==> src/rtl/f1_reaction_timer.sv <==
// F1 lights reaction timer: watches a0[7:0] for the start sequence and times lights-out to button press.
// Optional build macro F1RT_PRESCALE_EN counts in PRESCALE-cycle ticks instead of raw clock cycles.
module f1_reaction_timer #(
    parameter int COUNT_WIDTH = 16,
    parameter int PRESCALE    = 1000
) (
    input  logic                   clk,
    input  logic                   rst,
    input  logic [31:0]            a0,
    input  logic                   btn,
    output logic                   result_valid,
    input  logic                   result_ready,
    output logic [COUNT_WIDTH-1:0] result_time,
    output logic                   false_start,
    output logic                   timeout
);

    localparam logic [2:0] IDLE      = 3'd0;
    localparam logic [2:0] COUNTDOWN = 3'd1;
    localparam logic [2:0] ARMED     = 3'd2;
    localparam logic [2:0] TIMING    = 3'd3;
    localparam logic [2:0] RESULT    = 3'd4;

    localparam logic [COUNT_WIDTH-1:0] COUNT_MAX = '1;

    logic [2:0]             state;
    logic [7:0]             lights;
    logic [COUNT_WIDTH-1:0] counter;
    logic [COUNT_WIDTH-1:0] elapsed;
    logic [COUNT_WIDTH-1:0] counterNext;
    logic                   unusedBits;

    assign lights = a0[7:0];

`ifdef F1RT_PRESCALE_EN
    localparam int PRE_W = (PRESCALE > 1) ? $clog2(PRESCALE) : 1;
    localparam logic [PRE_W-1:0] PRE_LAST = PRE_W'(PRESCALE - 1);
    localparam logic [COUNT_WIDTH-1:0] COUNT_LOAD = '0;

    logic [PRE_W-1:0] prescaler;
    logic             tickNow;

    // The counter holds completed ticks up to the previous cycle; elapsed folds in a tick
    // completing this cycle so a press reports floor(cycles / PRESCALE) exactly.
    assign tickNow     = (prescaler == PRE_LAST);
    assign elapsed     = counter + COUNT_WIDTH'(tickNow);
    assign counterNext = elapsed;
    assign unusedBits  = ^a0[31:8];

    always_ff @(posedge clk) begin
        if (rst || state != TIMING) begin
            prescaler <= '0;
        end else if (tickNow) begin
            prescaler <= '0;
        end else begin
            prescaler <= prescaler + PRE_W'(1);
        end
    end
`else
    localparam logic [COUNT_WIDTH-1:0] COUNT_LOAD = COUNT_WIDTH'(1);

    assign elapsed     = counter;
    assign counterNext = counter + COUNT_WIDTH'(1);
    assign unusedBits  = ^{a0[31:8], (PRESCALE % 2) == 1};
`endif

    always_ff @(posedge clk) begin
        if (rst) begin
            state        <= IDLE;
            result_valid <= 1'b0;
            result_time  <= '0;
            false_start  <= 1'b0;
            timeout      <= 1'b0;
            counter      <= '0;
        end else begin
            case (state)
                IDLE: begin
                    if (lights != 8'h00) state <= COUNTDOWN;
                end
                COUNTDOWN: begin
                    if (btn) begin
                        state        <= RESULT;
                        result_valid <= 1'b1;
                        result_time  <= '0;
                        false_start  <= 1'b1;
                        timeout      <= 1'b0;
                    end else if (lights == 8'hFF) begin
                        state <= ARMED;
                    end else if (lights == 8'h00) begin
                        state <= IDLE;
                    end
                end
                ARMED: begin
                    // A press wins even when lights go out in the same cycle.
                    if (btn) begin
                        state        <= RESULT;
                        result_valid <= 1'b1;
                        result_time  <= '0;
                        false_start  <= 1'b1;
                        timeout      <= 1'b0;
                    end else if (lights == 8'h00) begin
                        state   <= TIMING;
                        counter <= COUNT_LOAD;
                    end
                end
                TIMING: begin
                    if (btn) begin
                        state        <= RESULT;
                        result_valid <= 1'b1;
                        result_time  <= elapsed;
                        false_start  <= 1'b0;
                        timeout      <= 1'b0;
                    end else if (elapsed == COUNT_MAX) begin
                        state        <= RESULT;
                        result_valid <= 1'b1;
                        result_time  <= COUNT_MAX;
                        false_start  <= 1'b0;
                        timeout      <= 1'b1;
                    end else begin
                        counter <= counterNext;
                    end
                end
                RESULT: begin
                    if (result_ready) begin
                        state        <= IDLE;
                        result_valid <= 1'b0;
                    end
                end
                default: begin
                    state        <= IDLE;
                    result_valid <= 1'b0;
                end
            endcase
        end
    end

endmodule
==> config.mk <==
export PLATFORM = asap7
export DESIGN_NAME = f1_reaction_timer
export DESIGN_NICKNAME = d
export VERILOG_FILES = /design/src/rtl/f1_reaction_timer.sv
export SDC_FILE = /design/constraint.sdc
export NUM_CORES = 1
export LEC_CHECK = 0
export BUFFER_PORTS_ARGS = -buffer_cell BUFx2_ASAP7_75t_R
export CORE_ASPECT_RATIO = 0.6
export CORE_MARGIN = 1
export CORE_UTILIZATION = 56
export CORNER = TC
export CTS_BUF_LIST = BUFx4_ASAP7_75t_R
export CTS_CLUSTER_DIAMETER = 15
export DETAILED_ROUTE_END_ITERATION = 16
export PLACE_DENSITY = 0.83
export SYNTH_ARGS = -nofsm -noshare
export SYNTH_HDL_FRONTEND = slang
export SYNTH_SLANG_ARGS = --single-unit
==> constraint.sdc <==
# times in ps, capacitances in fF
create_clock -name clk -period 350 [get_ports clk]
set_input_delay 35 -clock clk [delete_from_list [all_inputs] [get_ports clk]]
set_output_delay 35 -clock clk [all_outputs]
set_load 5 [all_outputs]
==> flow_metrics.tcl, run 1 <==
set metrics [dict create \
    status "complete, no violations" \
    drc 0 \
    fin_crit_sh_pct 90.9 \
    diodes 0 \
    synth_cell_types 30 \
    row_count 20 \
    htreeDepth 2 \
    num_vias 2311 \
    p_leak_nw 32.9 \
    die_h_um 7.74 \
    powerDensity_mw_per_mm2 9710 \
    final_nets 317 \
    insertion_delay_ps 56 \
    tns_ps 0 \
    synth_seq_area_share_pct 36.0 \
    first_global_vias 2058 \
    grt_start_max_net_pins 22 \
    endpoint_kind "register" \
    fin_util_pct 67.2 \
    clockBufferDepth 2 \
    path_max_fanout 19 \
    first_pass_iters 4 \
    crit_type "reg -> reg" \
    placedInstanceArea_um2 33.9 \
    worstPathRequired_ps 402 \
    holdBufCountCts 0 \
    grt_pass1_wl_um 939 \
    grt_usage_pct 8.00 \
    stdcell_count 321 \
    initial_core_util_pct 59.9 \
    dpl.cell_count 314 \
    routabilityCongestion 0.540 \
    place_ws_ps 41.8 \
    path_clk_slew_ps 23 \
    max-vdd-ir-drop_uv 4440 \
    cts_setup_buffers 0 \
    final_common_cell "DFFHQNx1" \
    cts_made_buffers 5 \
    ys_warn_count 1 \
    total_power_uw 335 \
    drive_above_1_share_pct 32.7 \
    drt_wl_total_um 559 \
    synth_area_per_cell_um2 0.124 \
    timing.fmax_mhz 3140 \
    netlist_area_um2 30.7 \
    netlist_instances 248 \
    core-area_um2 51.3 \
    portBuffers 30 \
    worstMarginPinSlew_ps 137 \
    hold_class "in -> reg" \
    final_cell_area_um2 34.5 \
    slew_headroom_pct 57.3 \
    drt_iter0_markers 93 \
    ios 55 \
    start_kind "register" \
    syn_nets 284 \
    cts_tree "done" \
    dieWidth_um 11.6 \
    clock-sinks 38 \
    setup_slack_ps 31.7 \
    fin_skew_ps 3.32 \
    drv_cap 0 \
    hold_slack_ps 11.2 \
    cp.arrival_ps 370 \
    slew_viol_final 0 \
    overflow 0 \
    dp_hpwl_um 428 \
    wl_per_cell_um 1.74 \
    cts-root-buf "BUFx4" \
    rsz0062_at_grt "false" \
    syn2layout_area_growth_pct 12.2 \
    via_per_inst 7.20 \
    min_period_ps 318 \
    ant_nets 0 \
    finalSetupViolCount 0 \
    synth-seq-cells 38 \
    die_area_um2 89.5 \
    post_cts_resize_count 0 \
    hold_viol_final 0 \
    final_cell_mix "DFFHQNx1, INVx1, BUFx2" \
]
sequential cells by signal (all words and copies together) (netlist names):
| register | count |
|---|---|
| timeout | 1 |
| counter | 16 |
| false_start | 1 |
| result_valid | 1 |
| state | 3 |
| result_time | 16 |
final cells by class:
| cell class | count | area (um^2) |
|---|---|---|
| Clock inverter | 2 | 0.131 |
| Multi-Input combinational cell | 164 | 16.9 |
| Timing Repair Buffer | 42 | 3.35 |
| Inverter | 30 | 1.31 |
| Fill cell | 283 | 16.8 |
| Sequential cell | 38 | 11.1 |
| Tap cell | 40 | 1.17 |
| Clock buffer | 5 | 0.510 |
worst paths after layout:
check | cells past startpoint | slack, ps | startpoint | to
worst min register to register | 1 | 64 | result_time[15] | result_time[15]
worst max-delay path | 6 | 32 | counter[7] | result_time[2]
worst min-delay path | 2 | 11 | rst | timeout
worst max register to register | 6 | 32 | counter[7] | result_time[2]
layer usage:
metal	global-route usage, %	vias to the layer above	wire [um]
M1	-	936	-
M4	2.76	23	64
M5	2.38	0	17
M6	0	0	0
M2	21.0	1203	250
M3	13.1	149	227
M7	0	-	0
logic make-up (layout without fill, tap and decap cells):
family | count (synthesis) | count (layout) | share of synthesized area [%]
AND/OR/NAND/NOR | 82 | 82 | 24.8
AO/OA/AOI/OAI | 81 | 81 | 29.8
buffers and inverters | 46 | 79 | 8.87
flip-flops | 38 | 38 | 36.0
XOR/XNOR | 1 | 1 | 0.522
critical path, cell delays in order (launching register included):
cell and delay, ps:
DFFHQNx1 68, OR4x1 55, OR4x2 62, AO211x2 52, NOR2x2 24, BUFx6f 33
OAI21x1 13
synth_stat cells:
cell / number / share of area (%)
NOR2x1: 3 / 0.85
OA211x2: 10 / 3.8
AND5x1: 1 / 0.38
INVx1: 30 / 4.3
AOI211x1: 2 / 1.1
BUFx2: 11 / 2.6
AND2x2: 3 / 0.85
AND3x1: 7 / 2.0
NOR3x1: 1 / 0.52
AND4x1: 3 / 1.0
DFFHQNx1: 38 / 36
AO21x1: 23 / 6.5
XOR2x2: 1 / 0.52
BUFx12f: 1 / 0.85
AOI21x1: 6 / 2.3
OR2x2: 21 / 6.0
NAND2x1: 6 / 1.7
NOR2x2: 1 / 0.47
OA21x2: 5 / 1.7
AO32x1: 1 / 0.38
AO221x1: 3 / 1.4
OR4x1: 8 / 2.7
BUFx3: 4 / 1.1
OAI21x1: 27 / 10
OR5x1: 3 / 1.1
AO211x2: 1 / 0.76
AOI22x1: 2 / 0.95
AOI221x1: 1 / 0.66
OR3x1: 24 / 6.8
OR4x2: 1 / 0.38
power by group:
part	internal, mW	switching [mW]
Clock	0.0279	0.0422
Sequential	0.149	0.00974
Combinational	0.0414	0.0644
No activity file was read; power rests on OpenSTA's default activity.
==> run 2, diff against run 1 <==
--- a/config.mk
+++ b/config.mk
@@ -5,7 +5,7 @@
 export SDC_FILE = /design/constraint.sdc
 export NUM_CORES = 1
 export LEC_CHECK = 0
-export BUFFER_PORTS_ARGS = -buffer_cell BUFx2_ASAP7_75t_R
+export BUFFER_PORTS_ARGS = -buffer_cell BUFx3_ASAP7_75t_R
 export CORE_ASPECT_RATIO = 0.6
 export CORE_MARGIN = 1
 export CORE_UTILIZATION = 56
@@ -17,3 +17,4 @@
 export SYNTH_ARGS = -nofsm -noshare
 export SYNTH_HDL_FRONTEND = slang
 export SYNTH_SLANG_ARGS = --single-unit
+export TNS_END_PERCENT = 30
==> flow_metrics.tcl, run 2 (synthesis results as in run 1) <==
set metrics [dict create \
    grt_pass1_wl_um 926 \
    fin_util_pct 67.9 \
    row_count 20 \
    seq_area_um2 11.1 \
    grt_usage_pct 8.05 \
    cp.arrival_ps 373 \
    worst_hold_startpoint "rst" \
    drv_cap 0 \
    insertion_delay_ps 57 \
    dieWidth_um 11.6 \
    r2r_start "counter[7]" \
    overflow 0 \
    wl_m4_um 60 \
    worstMarginPinSlew_ps 141 \
    fin_skew_ps 3.33 \
    final_nets 315 \
    powerDensity_mw_per_mm2 9820 \
    holdBufCountCts 0 \
    cts_setup_buffers 0 \
    place_ws_ps 40.6 \
    routabilityCongestion 0.541 \
    grt_start_max_net_pins 26 \
    critPathMaxStageDelay_ps 69 \
    diodes 0 \
    slew_headroom_pct 55.9 \
    initial_core_util_pct 59.9 \
    status "complete, no violations" \
    stdcell_count 320 \
    r2r-end "result_time[4]" \
    start_kind "register" \
    clockBufferDepth 2 \
    total_power_uw 342 \
    ant_nets 0 \
    r2r_setup_slack_ps 31 \
    first_global_vias 1990 \
    die_area_um2 89.5 \
    dpl.cell_count 312 \
    slew_viol_final 0 \
    syn2layout_area_growth_pct 13.3 \
    endpoint_kind "register" \
    startpoint "counter[7]" \
    dp_hpwl_um 407 \
    first_pass_iters 3 \
    die_h_um 7.74 \
    cts-root-buf "BUFx4" \
    timing.fmax_mhz 3130 \
    final_cell_mix "DFFHQNx1, BUFx3, INVx1" \
    whs_path_depth 2 \
    multiInputGateArea_um2 16.9 \
    cts_made_buffers 5 \
    drt_iter0_markers 56 \
    fin_crit_sh_pct 91.2 \
    m3WireLength_um 224 \
    crit_type "reg -> reg" \
    largest_registers "counter: 16 flops, result_time: 16 flops, state: 3 flops" \
    core-area_um2 51.3 \
    setup_slack_ps 30.7 \
    tns_ps 0 \
    rsz0062_at_grt "false" \
    max-vdd-ir-drop_uv 4150 \
    hold_viol_final 0 \
    drc 0 \
    portBuffers 30 \
    worstPathRequired_ps 403 \
    clock-sinks 38 \
    crit_chain "OR4x1 > OR4x2 > AO211x2 > NOR2x2 > BUFx6f > OAI21x1" \
    fillers 281 \
    ios 55 \
    path_clk_slew_ps 24 \
    wl_per_cell_um 1.71 \
    slowest_stage "DFFHQNx1" \
    holdPathEnd "timeout" \
    min_period_ps 319 \
    p_leak_nw 34.2 \
    drt_wl_total_um 548 \
    num_vias 2273 \
    cts_tree "done" \
    post_cts_resize_count 0 \
    via_per_inst 7.10 \
    wl_m2_um 246 \
    htreeDepth 2 \
    reg2regPathDepth 6 \
    finalSetupViolCount 0 \
    path_max_fanout 19 \
    drive_above_1_share_pct 32.5 \
    hold_class "in -> reg" \
]
==> run 2: cell count changes in the layout (fill, tap and decap cells not counted), sizes merged <==
cell and change:
BUF -2, INV +1
==> run 2: worst max-delay path: cells and delay by family, from the launching register on <==
kind | cells | cell delay (ps)
buffers and inverters | 1 | 32
flip-flops | 1 | 69
AND/OR/NAND/NOR | 3 | 142
AO/OA/AOI/OAI | 2 | 65
==> run 2: area by class of cell <==
type | count | share of cell area (%)
Tap cell | 40 | 3.35
Clock buffer | 5 | 1.47
Clock inverter | 3 | 0.586
Inverter | 30 | 3.77
Sequential cell | 38 | 31.8
Timing Repair Buffer | 40 | 10.4
Multi-Input combinational cell | 164 | 48.6
==> run 2: how the worst max path moves through the flow <==
stage,endpoint,slack [ps]
after floorplan,result_time[0],32
after global placement,result_time[3],44
after detailed placement,result_time[6],41
after CTS,result_time[6],37
after global routing,result_time[4],27
final,result_time[4],31
==> run 2: power by group <==
group          switching (mW)  total (mW)  internal [mW]
clock network          0.0450      0.0737         0.0287
logic                  0.0643       0.110         0.0456
registers             0.00932       0.159          0.149
total                   0.119       0.342          0.224
==> run 2: layer usage <==
metal  part of all wire (%)  GRT usage, %
M3                       41          13.0
M7                        0             0
M6                        0             0
M5                      2.9          2.62
M2                       45          21.4
M4                       11          2.63
==> run 2: stage by stage <==
stage	hold WS [ps]	cell area, um^2
2_1_floorplan	56.8	30.7
3_3_place_gp	59.2	34.1
3_5_place_dp	59.3	34.1
4_1_cts	9.77	34.8
5_1_grt	11.6	34.8
6_report	9.40	34.8
==> run 3, diff against run 2 <==
--- a/config.mk
+++ b/config.mk
@@ -8,12 +8,12 @@
 export BUFFER_PORTS_ARGS = -buffer_cell BUFx3_ASAP7_75t_R
 export CORE_ASPECT_RATIO = 0.6
 export CORE_MARGIN = 1
-export CORE_UTILIZATION = 56
+export CORE_UTILIZATION = 61
 export CORNER = TC
 export CTS_BUF_LIST = BUFx4_ASAP7_75t_R
 export CTS_CLUSTER_DIAMETER = 15
 export DETAILED_ROUTE_END_ITERATION = 16
-export PLACE_DENSITY = 0.83
+export PLACE_DENSITY = 0.89
 export SYNTH_ARGS = -nofsm -noshare
 export SYNTH_HDL_FRONTEND = slang
 export SYNTH_SLANG_ARGS = --single-unit
==> constraint.sdc (replaced) <==
# times in ps, capacitances in fF
create_clock -name clk -period 405 [get_ports clk]
set_input_delay 40.5 -clock clk [delete_from_list [all_inputs] [get_ports clk]]
set_output_delay 40.5 -clock clk [all_outputs]
set_load 5 [all_outputs]
==> flow_metrics.tcl, run 3 (synthesis results as in run 1) <==
set metrics [dict create \
    p_leak_nw 32.7 \
    hold_slack_ps 16.9 \
    drt_wl_total_um 557 \
    cts-root-buf "BUFx4" \
    portBuffers 30 \
    r2r-end "false_start" \
    endpoint_kind "register" \
    first_pass_iters 3 \
    hold_class "in -> reg" \
    hold_viol_final 0 \
    drc 0 \
    post_cts_resize_count 0 \
    final_cell_area_um2 34.2 \
    drv_cap 0 \
    placedInstanceArea_um2 33.5 \
    worst_hold_startpoint "rst" \
    ios 55 \
    syn2layout_area_growth_pct 11.4 \
    grt_start_max_net_pins 26 \
    routabilityCongestion 0.526 \
    slew_viol_final 0 \
    timing.fmax_mhz 3130 \
    reg2regPathDepth 6 \
    max-vdd-ir-drop_uv 3090 \
    ant_nets 0 \
    row_count 20 \
    slew_headroom_pct 55.9 \
    path_max_fanout 18 \
    overflow 0 \
    power.switching_uw 103 \
    cp.arrival_ps 373 \
    num_vias 2285 \
    holdBufCountCts 0 \
    die_area_um2 83.7 \
    rsz0062_at_grt "false" \
    clock-sinks 38 \
    wl_m2_um 241 \
    fin_skew_ps 3.28 \
    final_cell_mix "DFFHQNx1, BUFx3, INVx1" \
    r2r_start "counter[12]" \
    dieWidth_um 11.2 \
    htreeDepth 2 \
    status "complete, no violations" \
    fin_crit_sh_pct 78.9 \
    largest_registers "counter: 16 flops, result_time: 16 flops, state: 3 flops" \
    switching_share_pct 34.7 \
    cts_setup_buffers 0 \
    clockBufferDepth 2 \
    initial_core_util_pct 62.4 \
    final_nets 309 \
    via_per_inst 7.28 \
    wl_per_cell_um 1.77 \
    wl_m4_um 63 \
    drt_iter0_markers 48 \
    internal_power_uw 194 \
    finalSetupViolCount 0 \
    r2r_setup_slack_ps 85 \
    grt_usage_pct 8.42 \
    worstMarginPinSlew_ps 141 \
    m3WireLength_um 239 \
    clkPwrFrac_pct 21.3 \
    cts_tree "done" \
    p_seq_share_pct 46.3 \
    start_kind "register" \
    min_period_ps 320 \
    combPwrFrac_pct 32.5 \
    cts_made_buffers 5 \
    grt_pass1_wl_um 934 \
    path_clk_slew_ps 24 \
    dp_hpwl_um 415 \
    powerDensity_mw_per_mm2 8660 \
    crit_type "reg -> reg" \
    whs_path_depth 2 \
    worstPathRequired_ps 458 \
    insertion_delay_ps 56 \
    core-area_um2 49.3 \
    holdPathEnd "timeout" \
    die_h_um 7.50 \
    tns_ps 0 \
    final_common_cell "DFFHQNx1" \
    drive_above_1_share_pct 31.0 \
    diodes 0 \
    first_global_vias 2039 \
]
[run 3: changes by cell type in the layout (fill, tap and decap cells not counted), sizes merged]
cell  change
BUF       -6
[run 3: worst max-delay path by stage]
stage,start,endpoint,slack [ps]
floorplan,counter[0],result_time[0],87
global placement,counter[4],counter[11],91
detailed placement,counter[12],counter[11],89
CTS,counter[4],false_start,88
global route,counter[12],counter[7],77
finish,counter[12],false_start,85
[run 3: critical path, cell delays in order (launching register included)]
cell and delay, ps:
DFFHQNx1 82, OR4x1 47, OR4x2 60, AO211x2 33, BUFx3 33, OA211x2 38, AO21x1 22
[run 3: through the flow]
step                power, mW  setup slack [ps]  utilization (%)  cells
floorplan               0.221              87.1                -    248
global placement        0.237              90.8             68.0    306
detailed placement      0.238              89.4             68.0    306
CTS                     0.297              88.0             69.5    314
global route            0.304              77.1             69.5    314
finish                  0.297              85.4             69.5    314
[run 3: layout make-up]
class	instances	area [um^2]
clock buffer	5	0.510
clock inverter	3	0.204
fill	287	15.0
inverter	30	1.31
multi-input combinational	164	16.9
sequential	38	11.1
tap	40	1.17
timing repair buffer	34	3.03
[run 3: metal layers]
layer	vias up	track usage [%]	part of all wire (%)
M5	0	2.06	2.2
M4	18	3.11	11
M7	-	0	0
M3	137	14.4	43
M6	0	0	0
M2	1209	21.9	43
M1	921	-	-
[run 3: power groups by stage]
stage	clock (mW)	sequential, mW	combinational [mW]
global placement	0	0.142	0.0952
global route	0.0662	0.138	0.0999
CTS	0.0632	0.137	0.0964
finish	0.0631	0.137	0.0963
floorplan	0	0.138	0.0830
detailed placement	0	0.142	0.0963
